## src/rtl/midi_parser.sv

```systemverilog
// MIDI channel-message parser: turns a UART byte stream into Note On/Off events.
// Define MIDI_PARSER_OMNI_EN to accept note messages on all 16 channels.
module midi_parser #(
    parameter logic [3:0] CHANNEL = 4'd0
) (
    input  logic       clk,
    input  logic       rst,
    input  logic       ce,
    input  logic [7:0] rx_data,
    input  logic       rx_valid,
    output logic [6:0] note_num,
    output logic [6:0] note_vel,
    output logic       note_on,
    output logic       note_off
);

    typedef enum logic [1:0] {IDLE, WAIT_D1, WAIT_D2} state_t;

    state_t     state, state_n;
    logic [7:0] status, status_n;
    logic [6:0] d1, d1_n;
    logic [6:0] num_n, vel_n;
    logic       on_n, off_n;
    logic       done, chan_ok, one_byte;
    logic [6:0] m_d1, m_d2;

`ifdef MIDI_PARSER_OMNI_EN
    assign chan_ok = 1'b1;
`else
    assign chan_ok = (status[3:0] == CHANNEL);
`endif

    // Program Change (0xC_) and Channel Pressure (0xD_) carry a single data byte
    assign one_byte = (status[7:5] == 3'b110);

    always_comb begin
        state_n  = state;
        status_n = status;
        d1_n     = d1;
        num_n    = note_num;
        vel_n    = note_vel;
        on_n     = 1'b0;
        off_n    = 1'b0;
        done     = 1'b0;
        m_d1     = 7'd0;
        m_d2     = 7'd0;
        if (rx_valid) begin
            if (rx_data[7:3] == 5'b11111) begin
                // realtime bytes pass through without touching parser state
            end else if (rx_data[7:4] == 4'hF) begin
                state_n  = IDLE;
                status_n = 8'd0;
            end else if (rx_data[7]) begin
                state_n  = WAIT_D1;
                status_n = rx_data;
            end else begin
                case (state)
                    WAIT_D1: begin
                        d1_n = rx_data[6:0];
                        if (one_byte) begin
                            done = 1'b1;
                            m_d1 = rx_data[6:0];
                        end else begin
                            state_n = WAIT_D2;
                        end
                    end
                    WAIT_D2: begin
                        done    = 1'b1;
                        m_d1    = d1;
                        m_d2    = rx_data[6:0];
                        state_n = WAIT_D1;
                    end
                    default: ;
                endcase
            end
        end
        if (done && chan_ok) begin
            case (status[7:4])
                4'h9: begin
                    num_n = m_d1;
                    vel_n = m_d2;
                    if (m_d2 != 7'd0) on_n = 1'b1;
                    else              off_n = 1'b1;
                end
                4'h8: begin
                    num_n = m_d1;
                    vel_n = m_d2;
                    off_n = 1'b1;
                end
                default: ;
            endcase
        end
    end

    always_ff @(posedge clk) begin
        if (rst) begin
            state    <= IDLE;
            status   <= 8'd0;
            d1       <= 7'd0;
            note_num <= 7'd0;
            note_vel <= 7'd0;
            note_on  <= 1'b0;
            note_off <= 1'b0;
        end else if (ce) begin
            state    <= state_n;
            status   <= status_n;
            d1       <= d1_n;
            note_num <= num_n;
            note_vel <= vel_n;
            note_on  <= on_n;
            note_off <= off_n;
        end
    end

endmodule

```

## config.mk

```make
export PLATFORM = ihp-sg13g2
export DESIGN_NAME = midi_parser
export DESIGN_NICKNAME = d
export VERILOG_FILES = /design/src/rtl/midi_parser.sv
export SDC_FILE = /design/constraint.sdc
export NUM_CORES = 1
export LEC_CHECK = 0
export BUFFER_PORTS_ARGS = -buffer_cell sg13g2_buf_2
export CAP_MARGIN = 15
export CORE_MARGIN = 17
export CORE_UTILIZATION = 60
export CTS_BUF_LIST = sg13g2_buf_4 sg13g2_buf_8
export CTS_CLUSTER_SIZE = 6
export DETAILED_ROUTE_END_ITERATION = 8
export PLACE_DENSITY = 0.89
export SYNTH_ARGS = -nofsm -noshare
export SYNTH_HDL_FRONTEND = slang
export SYNTH_SLANG_ARGS = --single-unit
```

## constraint.sdc

```tcl
create_clock -name clk -period 3.8 [get_ports clk]
set_clock_uncertainty 0.2 [all_clocks]
set_input_delay 0.19 -clock clk [delete_from_list [all_inputs] [get_ports clk]]
set_output_delay 0.19 -clock clk [all_outputs]
set_load 0.02 [all_outputs]
```

==> run metrics, run 1 <==
Max Cap Violations 0; DR iter-0 viols 93; die height 107 um; max-fanout violation count 0; H-tree levels 3; post-synthesis cell count 192; final slew viol count 0; relative slew slack 73.2%; dpl hpwl 4.50 mm; commonest cells after routing, fill and taps aside dfrbpq_1 (33), tiehi (33), buf_2 (27), a21oi_1 (24), inv_1 (23); Setup Fix Bufs, Post-CTS 0; Inst Count DP 253; Routed Antenna Nets 0; CTS tree done; clock buffer count from CTS 9; largest net degree at the start of global routing 9; grt ovf 0; clock-pin slew on the worst setup and hold paths 0.04 ns; post-synthesis sequential area ratio 50.6%; Critical Path RT 3.69 ns; worst slew pin tran 0.672 ns; Critical path origin ce; tapcell count 0; type of origin of the critical path input pin; endpoints failing hold 0; std cell rows 18; status completed; GR Util All Layers 7.74%; top cells by area, synth dfrbpq_1 (51%), a21oi_1 (6.8%), a21o_1 (6.4%); synth warn 1; Worst VDD drop 1500 uV; RePlAce Congestion 0.470; Synth cell types 25; Yosys top cell area share 50.6%; Final Cell Area 0.00395 sq mm; CP max FO 8; final setup violation count 0; routed len/inst 21.9 um; pwr dens 176 mW/mm^2; die area 0.0114 sq mm; core area 0.00493 sq mm; WP data arrival 1.74 ns; Finished Layout Cells 277; critical path type input pin to flip-flop; area of the multi-input gates 0.00135 sq mm; R2R cell count 6; number of fill cells in the layout 217; Setup TNS 0 ns; Vias per Instance 5.78; Initial DRT Pass Iterations 4; DR vias 1601; final wirelength 6.07 mm; Crit. End Element flip-flop; area leader, netlist dfrbpq_1; post-cts repair resize count 0; Clk Latency, worst-skew pair 0.22 ns; Max clock buf depth 2; clock sink total 33; first-pass GRT wire length 9.43 mm; initial core utilization 64.8%; launch point of the worst reg-to-reg path status[1]$_SDFFE_PP0P_; Area after DPL 0.00365 sq mm; worst reg2reg endpoint note_vel[0]$_SDFFE_PP0P_; PortBufs 27; # IOs 28; Reg2Reg Setup Slack 2.18 ns; worst hold path class input pin to flip-flop; mapped cell area 0.00319 sq mm; vias in the first global route 1561; Tmin final 1.85 ns; CTS root buffer buf_4; Leak Pwr 81.2 nW; Routed Metal2 length 3.34 mm; routed length on Metal4 340 um; Post-synth top flop dfrbpq_1; Inserted Diodes 0; P&R area growth vs syn 23.7%; register area 0.00162 sq mm; unrepaired setup endpoints after global routing false; ratio of cells with drive above 1 in the final layout 13.4%; wire length on Metal3 2.39 mm; Seq cells post-synth 33; Peak Freq 540 MHz; Post-route DRC 0; period utilization 48.7%; nets@finish 284; Die W 107 um; Synth Area per Inst 16.6 sq um; Worst Setup EP note_vel[0]$_SDFFE_PP0P_; initial antenna violation count 0
report_power, final:
group,total (mW),internal (mW),switching [mW]
Clock,0.176,0.0921,0.0841
Sequential,0.477,0.475,0.00203
Combinational,0.0426,0.0157,0.0269
Total,0.696,0.583,0.113
worst min path at each step:
| stage | slack [ns] | to | from | cells past startpoint |
|---|---|---|---|---|
| after floorplan | 0.09 | d1[0]$_SDFFE_PP0P_ | d1[0]$_SDFFE_PP0P_ | 2 |
| after global placement | 0.08 | note_num[0]$_SDFFE_PP0P_ | note_num[0]$_SDFFE_PP0P_ | 2 |
| after detailed placement | 0.08 | note_num[0]$_SDFFE_PP0P_ | note_num[0]$_SDFFE_PP0P_ | 2 |
| after CTS | 0.0002 | d1[4]$_SDFFE_PP0P_ | rx_data[4] | 3 |
| after global routing | 0.008 | d1[4]$_SDFFE_PP0P_ | rx_data[4] | 3 |
| final | 0.01 | d1[4]$_SDFFE_PP0P_ | rx_data[4] | 3 |
timing repair:
action / in CTS / in global routing
setup endpoints to repair: 0 / 0
hold endpoints to repair: 10 / 1
hold buffers: 7 / 1
through the flow:
stage / util, % / power (mW) / setup WS [ns] / hold WS (ns)
final: 80.1 / 0.696 / 1.95 / 0.0114
after global routing: 80.1 / 0.719 / 1.85 / 0.00835
after CTS: 79.8 / 0.698 / 2.01 / 0.000229
after detailed placement: 74.0 / 0.519 / 2.10 / 0.0836
after global placement: 74.0 / 0.518 / 2.22 / 0.0831
after floorplan: - / 0.505 / 2.47 / 0.0852
cells by family after synthesis:
family | Yosys count | synth area share [%]
flip-flops | 33 | 50.6
AO/OA/AOI/OAI | 53 | 17.0
other | 1 | 0.227
AND/OR/NAND/NOR | 75 | 25.1
buffers and inverters | 30 | 6.99
sequential cells by signal, indices dropped and copies added (netlist names):
| name | cells |
|---|---|
| state | 2 |
| note_vel | 7 |
| d1 | 7 |
| note_on | 1 |
| note_num | 7 |
| status | 8 |
| note_off | 1 |
per-layer routing:
metal	vias up	track usage, %	part of all wire [%]
Metal5	-	0	0
Metal4	0	0.214	5.6
Metal2	694	21.2	55
Metal1	848	-	-
Metal3	59	10.9	39
cells in the mapped netlist, types with 2 or more instances:
cell type  count
nand2_1        9
a21o_1        16
o21ai_1       12
or4_1          9
nand3b_1       4
nor2_1         2
buf_4          2
and2_1         7
and4_1         8
nor3_1         8
nand3_1        8
buf_2          2
dfrbpq_1      33
nand2b_1       4
inv_1         16
a21oi_1       24
nand4_1        7
nor4_1         3
nor2b_1        4
buf_1          9
area by class of cell:
type                    instances  area share (%)
flip-flops and latches         33            40.9
multi-input cells             128            34.1
repair buffers                 51            12.4
tie cells                      33            6.06
clock buffers                   9            3.31
inverters                      16            2.20
clock inverters                 7           0.965
critical path, stage by stage:
cell and delay (ns):
dlygate4sd3_1 0.34, buf_2 0.09, nand3b_1 0.16, nor4_2 0.33, buf_1 0.19, buf_1 0.18, nand4_1 0.15, a21oi_1 0.11
Note: power is estimated with default switching activity, not from simulation.
==> run 2: changes to the inputs <==
--- a/config.mk
+++ b/config.mk
@@ -8,11 +8,11 @@
 export BUFFER_PORTS_ARGS = -buffer_cell sg13g2_buf_2
 export CAP_MARGIN = 15
 export CORE_MARGIN = 17
-export CORE_UTILIZATION = 60
+export CORE_UTILIZATION = 58
 export CTS_BUF_LIST = sg13g2_buf_4 sg13g2_buf_8
 export CTS_CLUSTER_SIZE = 6
 export DETAILED_ROUTE_END_ITERATION = 8
-export PLACE_DENSITY = 0.89
+export PLACE_DENSITY = 0.87
 export SYNTH_ARGS = -nofsm -noshare
 export SYNTH_HDL_FRONTEND = slang
 export SYNTH_SLANG_ARGS = --single-unit
==> constraint.sdc (replaced) <==
create_clock -name clk -period 1.8 [get_ports clk]
set_clock_uncertainty 0.2 [all_clocks]
set_input_delay 0.09 -clock clk [delete_from_list [all_inputs] [get_ports clk]]
set_output_delay 0.09 -clock clk [all_outputs]
set_load 0.02 [all_outputs]
==> run 2 against run 1 <==
Effect of this change:
- first-iteration DRC count increased by 56%
- utilization decreased by 4.2 points
- die area increased by 2.3%
- critical path depth unchanged
- register-to-register slack got worse by 1.9 ns
- non-clock buffer count increased by 7
- total power increased by 110%
- sequential share of layout area decreased by 0.79 points
- final area increased by 2.0%
==> run metrics, run 2 (same netlist as run 1, synthesis figures left out) <==
final slew viol count 0 (unchanged); Area after DPL 0.00368 sq mm (+0.80%); hold path cells 2 (-1); clock-pin slew on the worst setup and hold paths 0.04 ns (about the same); Power, Total 1.48 mW (+110%); final setup violation count 0 (unchanged); Vias per Instance 5.64 (-2.3%); Inserted Diodes 0 (unchanged); part of the power in the clock network 25.7% (+0.4 points); register area 0.00162 sq mm (unchanged); Core Util, Final 75.9% (-4.2 points); period utilization 93.1%; vias in the first global route 1596 (+2.2%); nets@finish 291 (+2.5%); CP max stage delay 0.36 ns (+0.02 ns); cell mode on critical path buf_1; type of origin of the critical path input pin; worst slew pin tran 0.328 ns (-0.344 ns); Initial DRT Pass Iterations 4 (unchanged); Worst VDD drop 4210 uV (+180%); WP data arrival 1.56 ns (-0.18 ns); commonest cells after routing, fill and taps aside dfrbpq_1 (33), tiehi (33), buf_2 (27), a21oi_1 (24), inv_1 (23); first-pass GRT wire length 10.0 mm (+6.0%); area of the multi-input gates 0.00135 sq mm (unchanged); dpl hpwl 4.47 mm (-0.63%); Setup Fix Bufs, Post-CTS 0 (unchanged); initial antenna violation count 0 (unchanged); max-fanout violation count 0 (unchanged); number of hold buffers added after CTS 11 (+4); CP max FO 8 (unchanged); worst hold path class flip-flop to flip-flop; Reg with most FFs status; DR iter-0 viols 145 (+56%); Crit path max-delay family buffers and inverters; routed len/inst 21.5 um (-2.0%); Die W 108 um (+1.2%); Gate power share 6.5% (+0.4 points); largest net degree at the start of global routing 9 (unchanged); Crit. End Element flip-flop; Max clock buf depth 2 (unchanged); Post-route DRC 0 (unchanged); Hold Path Sink note_num[1]$_SDFFE_PP0P_; crit path max-delay cell type dlygate4sd3_1; tapcell count 0 (unchanged); Setup TNS 0 ns (unchanged); ratio of cells with drive above 1 in the final layout 13.0% (-0.33 points); Reg2Reg Setup Slack 0.31 ns (-1.87 ns); H-tree levels 3 (unchanged); CTS root buffer buf_4; Leak Pwr 98.7 nW (+22%); grt ovf 0 (unchanged); dpl ws 0.284 ns (-1.82 ns); # IOs 28 (unchanged); P&R area growth vs syn 26.1%; DR vias 1603 (+0.12%); worst reg2reg endpoint note_num[3]$_SDFFE_PP0P_; critical path type input pin to flip-flop; worst hold slack 0.0945 ns (+0.0831 ns); std cell rows 19 (+1); launch point of the worst reg-to-reg path status[2]$_SDFFE_PP0P_; RePlAce Congestion 0.468 (-0.47%); P_sw 249 uW (+120%); final wirelength 6.10 mm (+0.49%); GR Util All Layers 7.58% (-0.16 points); R2R cell count 6 (unchanged); max reg flops 8 (unchanged); Tmin final 1.67 ns; Clk Latency, worst-skew pair 0.22 ns (about the same); Final Cell Area 0.00403 sq mm (+2.0%); Finished Layout Cells 284 (+2.5%); crit-path cells dlygate4sd3_1 -> buf_2 -> nand3b_1 -> nor4_2 -> buf_1 -> buf_1 -> a21oi_1 -> nor3_1; post-cts repair resize count 0 (unchanged); Buffers & Inverters on Critical Path 4 (unchanged); Max Cap Violations 0 (unchanged); die height 108 um (+1.2%); Int Pwr 1.23 mW (+110%); initial core utilization 60.2% (-4.6 points); PortBufs 27 (unchanged); unrepaired setup endpoints after global routing false; Critical Path RT 1.69 ns (-2.00 ns); status completed; core area 0.00531 sq mm (+7.7%); endpoints failing hold 0 (unchanged); pwr dens 368 mW/mm^2 (+110%); Switching Fraction 16.8% (+0.57 points); Inst Count DP 257 (+1.6%); Routed Antenna Nets 0 (unchanged); Flop pwr share 67.8% (-0.7 points); clock buffer count from CTS 9 (unchanged); die area 0.0117 sq mm (+2.3%); relative slew slack 86.9% (+14 points); final setup margin 0.125 ns (-1.82 ns); CTS tree done; hold_sp note_num[1]$_SDFFE_PP0P_; clock sink total 33 (unchanged); number of fill cells in the layout 243 (+12%); Peak Freq 597 MHz
run 2: cell count changes in the layout (fill, tap and decap cells not counted), sizes merged:
cell / previous run / this run
buf: 52 / 56
dlygate4sd3: 8 / 11
run 2: worst max path at each step:
stage,end,startpoint,slack [ns],depth (start not counted)
finish,note_num[3]$_SDFFE_PP0P_,rx_data[7],0.13,8
global route,note_num[3]$_SDFFE_PP0P_,rx_data[7],0.02,8
CTS,note_num[3]$_SDFFE_PP0P_,rx_data[7],0.14,8
detailed placement,note_num[3]$_SDFFE_PP0P_,rx_data[7],0.28,7
global placement,note_num[5]$_SDFFE_PP0P_,rx_data[7],0.35,7
floorplan,note_vel[0]$_SDFFE_PP0P_,rx_data[7],0.57,8
run 2: layer usage:
metal / share of wire (%) / vias to the layer above / routed length, um / track usage, %
Metal3: 39 / 58 / 2380 / 10.9
Metal4: 5.9 / 0 / 362 / 0.285
Metal5: 0 / - / 0 / 0
Metal2: 55 / 683 / 3360 / 20.5
Metal1: - / 862 / - / -
run 2: power groups by stage:
stage / sequential [mW] / clock [mW] / combinational [mW]
6_report: 1.01 / 0.381 / 0.0958
3_3_place_gp: 1.02 / 0 / 0.0755
5_1_grt: 1.01 / 0.417 / 0.106
4_1_cts: 1.01 / 0.387 / 0.0928
3_5_place_dp: 1.02 / 0 / 0.0779
2_1_floorplan: 1.02 / 0 / 0.0493
run 2: layout make-up:
class / count / area share, %
Inverter: 16 / 2.16
Tie cell: 33 / 5.95
Multi-Input combinational cell: 128 / 33.4
Clock inverter: 7 / 0.946
Sequential cell: 33 / 40.1
Timing Repair Buffer: 58 / 14.1
Clock buffer: 9 / 3.24
run 2: worst register-to-register path: cells and delay by family (launching register included):
family / cells / stage delay [ns]
simple gates: 3 / 0.52
compound gates: 1 / 0.09
flops: 1 / 0.18
buf+inv: 2 / 0.37
==> run 3: changes to the inputs <==
--- a/config.mk
+++ b/config.mk
@@ -8,11 +8,10 @@
 export BUFFER_PORTS_ARGS = -buffer_cell sg13g2_buf_2
 export CAP_MARGIN = 15
 export CORE_MARGIN = 17
-export CORE_UTILIZATION = 58
-export CTS_BUF_LIST = sg13g2_buf_4 sg13g2_buf_8
+export CORE_UTILIZATION = 57
 export CTS_CLUSTER_SIZE = 6
 export DETAILED_ROUTE_END_ITERATION = 8
-export PLACE_DENSITY = 0.87
+export PLACE_DENSITY = 0.85
 export SYNTH_ARGS = -nofsm -noshare
 export SYNTH_HDL_FRONTEND = slang
 export SYNTH_SLANG_ARGS = --single-unit
==> run 3 against run 2 <==
Effect of this change:
- critical path depth unchanged
- worst hold slack got worse by 0.0021 ns
- combinational power about the same
- non-clock buffer count decreased by 1
- clock power decreased by 2%
- final area increased by 0.23%
- die area increased by 1.2%
- register-to-register slack got worse by 0.19 ns
- via count unchanged
- total power decreased by 0.43%
- utilization decreased by 0.32 points
- sequential power about the same
- critical path type unchanged
- largest power group unchanged
==> run metrics, run 3 (same netlist as run 1, synthesis figures left out) <==
core area 0.00534 sq mm (+0.65%); Routed Antenna Nets 0 (unchanged); Inserted Diodes 0 (unchanged); # IOs 28 (unchanged); tapcell count 0 (unchanged); worst slew pin tran 0.334 ns (+0.00615 ns); period utilization 94.6% (+1.6 points); Switching Fraction 16.4% (-0.38 points); unrepaired setup endpoints after global routing false; largest net degree at the start of global routing 9 (unchanged); DR vias 1603 (unchanged); Post-route DRC 0 (unchanged); routed len/inst 21.9 um (+2.2%); Power, Total 1.48 mW (-0.43%); clock buffer count from CTS 9 (unchanged); CP max FO 8 (unchanged); Critical Path RT 1.70 ns (about the same); max reg flops 8 (unchanged); WP data arrival 1.61 ns (+0.05 ns); clock sink total 33 (unchanged); crit-path cells dlygate4sd3_1 -> buf_2 -> nand3b_1 -> buf_1 -> nor2_2 -> nand2_1 -> a21oi_1 -> dlygate4sd3_1; Area after DPL 0.00367 sq mm (-0.30%); worst hold slack 0.0924 ns (-0.00210 ns); Flop pwr share 68.2% (+0.4 points); critical path type input pin to flip-flop; ratio of cells with drive above 1 in the final layout 14.1% (+1.1 points); die height 109 um (+0.60%); final setup violation count 0 (unchanged); die area 0.0118 sq mm (+1.2%); Crit. End Element flip-flop; Reg2Reg Setup Slack 0.12 ns (-0.19 ns); nets@finish 290 (-0.34%); PortBufs 27 (unchanged); part of the power in the clock network 25.3% (-0.4 points); Int Pwr 1.24 mW (about the same); status completed; CTS tree done; Setup Fix Bufs, Post-CTS 0 (unchanged); Leak Pwr 103 nW (+4.8%); endpoints failing hold 0 (unchanged); pwr dens 366 mW/mm^2 (-0.65%); initial antenna violation count 0 (unchanged); Finished Layout Cells 283 (-0.35%); Vias per Instance 5.66 (+0.35%); final slew viol count 0 (unchanged); initial core utilization 59.8% (-0.39 points); RePlAce Congestion 0.472 (+0.92%); Inst Count DP 255 (-0.78%); crit path max-delay cell type dlygate4sd3_1; H-tree levels 3 (unchanged); Tmin final 1.70 ns (+0.0284 ns); Max Cap Violations 0 (unchanged); dpl ws 0.388 ns (+0.104 ns); Initial DRT Pass Iterations 4 (unchanged); vias in the first global route 1649 (+3.3%); Die W 109 um (+0.60%); max-fanout violation count 0 (unchanged); Max clock buf depth 2 (unchanged); P&R area growth vs syn 26.4%; clock-pin slew on the worst setup and hold paths 0.04 ns (about the same); Setup TNS 0 ns (unchanged); P_sw 243 uW (-2.7%); GR Util All Layers 7.59% (+0.011 points); final wirelength 6.21 mm (+1.8%); number of fill cells in the layout 239 (-1.6%); CP max stage delay 0.37 ns (about the same); grt ovf 0 (unchanged); Final Cell Area 0.00404 sq mm (+0.23%); Clk Latency, worst-skew pair 0.22 ns (about the same); Peak Freq 587 MHz (-1.7%); CTS root buffer buf_4; dpl hpwl 4.63 mm (+3.6%); relative slew slack 86.7% (-0.25 points); cell mode on critical path dlygate4sd3_1; DR iter-0 viols 70 (-52%); worst hold path class flip-flop to flip-flop; Reg with most FFs status; final setup margin 0.0966 ns (-0.0284 ns); Gate power share 6.5% (about the same); first-pass GRT wire length 10.1 mm (+0.87%); Core Util, Final 75.6% (-0.32 points); Worst VDD drop 5730 uV (+36%); type of origin of the critical path input pin; commonest cells after routing, fill and taps aside dfrbpq_1 (33), tiehi (33), buf_2 (29), a21oi_1 (24), inv_1 (23); std cell rows 19 (unchanged)
run 3: cell types whose count changed in the layout (fill, tap and decap cells not counted):
cell	previous run	this run
buf_1	20	16
buf_2	27	29
dlygate4sd3_1	11	12
nor2_1	2	1
nor2_2	0	1
run 3: per-layer routing:
metal | part of all wire, % | routed length (um) | GRT usage [%] | up-vias
Metal2 | 57 | 3530 | 21.3 | 703
Metal1 | - | - | - | 857
Metal5 | 0 | 0 | 0 | -
Metal4 | 3.7 | 227 | 0.0812 | 0
Metal3 | 40 | 2450 | 10.5 | 43
run 3: worst max-delay path, delay by kind of cell:
kind,cells,cell delay [ns]
AOI/OAI and AO/OA,1,0.06
and+or+nand+nor,3,0.42
buffers and inverters,4,1.03
run 3: final cells by class:
class                   count  area, sq um  area share, %
multi-input cells         128         1350           33.4
flip-flops and latches     33         1620           40.0
clock buffers               9          131           3.24
repair buffers             57          575           14.2
tie cells                  33          240           5.93
clock inverters             7         38.1          0.944
inverters                  16         87.1           2.16
run 3: final timing paths:
check,startpoint,depth (start not counted),end
setup / recovery,rx_data[7],8,d1[6]$_SDFFE_PP0P_
hold / removal,note_num[0]$_SDFFE_PP0P_,2,note_num[0]$_SDFFE_PP0P_
setup reg to reg,state[0]$_SDFFE_PP0P_,7,d1[6]$_SDFFE_PP0P_
hold reg to reg,note_num[0]$_SDFFE_PP0P_,2,note_num[0]$_SDFFE_PP0P_
run 3: repair_timing:
action                                  in CTS  in global routing
endpoints found under the setup margin       0                  1
hold buffers                                12                  0
resized for setup                            0                  1
endpoints found under the hold margin       25                  0
run 3: power groups by stage:
stage | Combinational (mW) | Clock, mW | Sequential [mW]
finish | 0.0961 | 0.374 | 1.01
global route | 0.106 | 0.414 | 1.01
CTS | 0.0929 | 0.385 | 1.01
floorplan | 0.0493 | 0 | 1.02
detailed placement | 0.0783 | 0 | 1.02
global placement | 0.0765 | 0 | 1.02
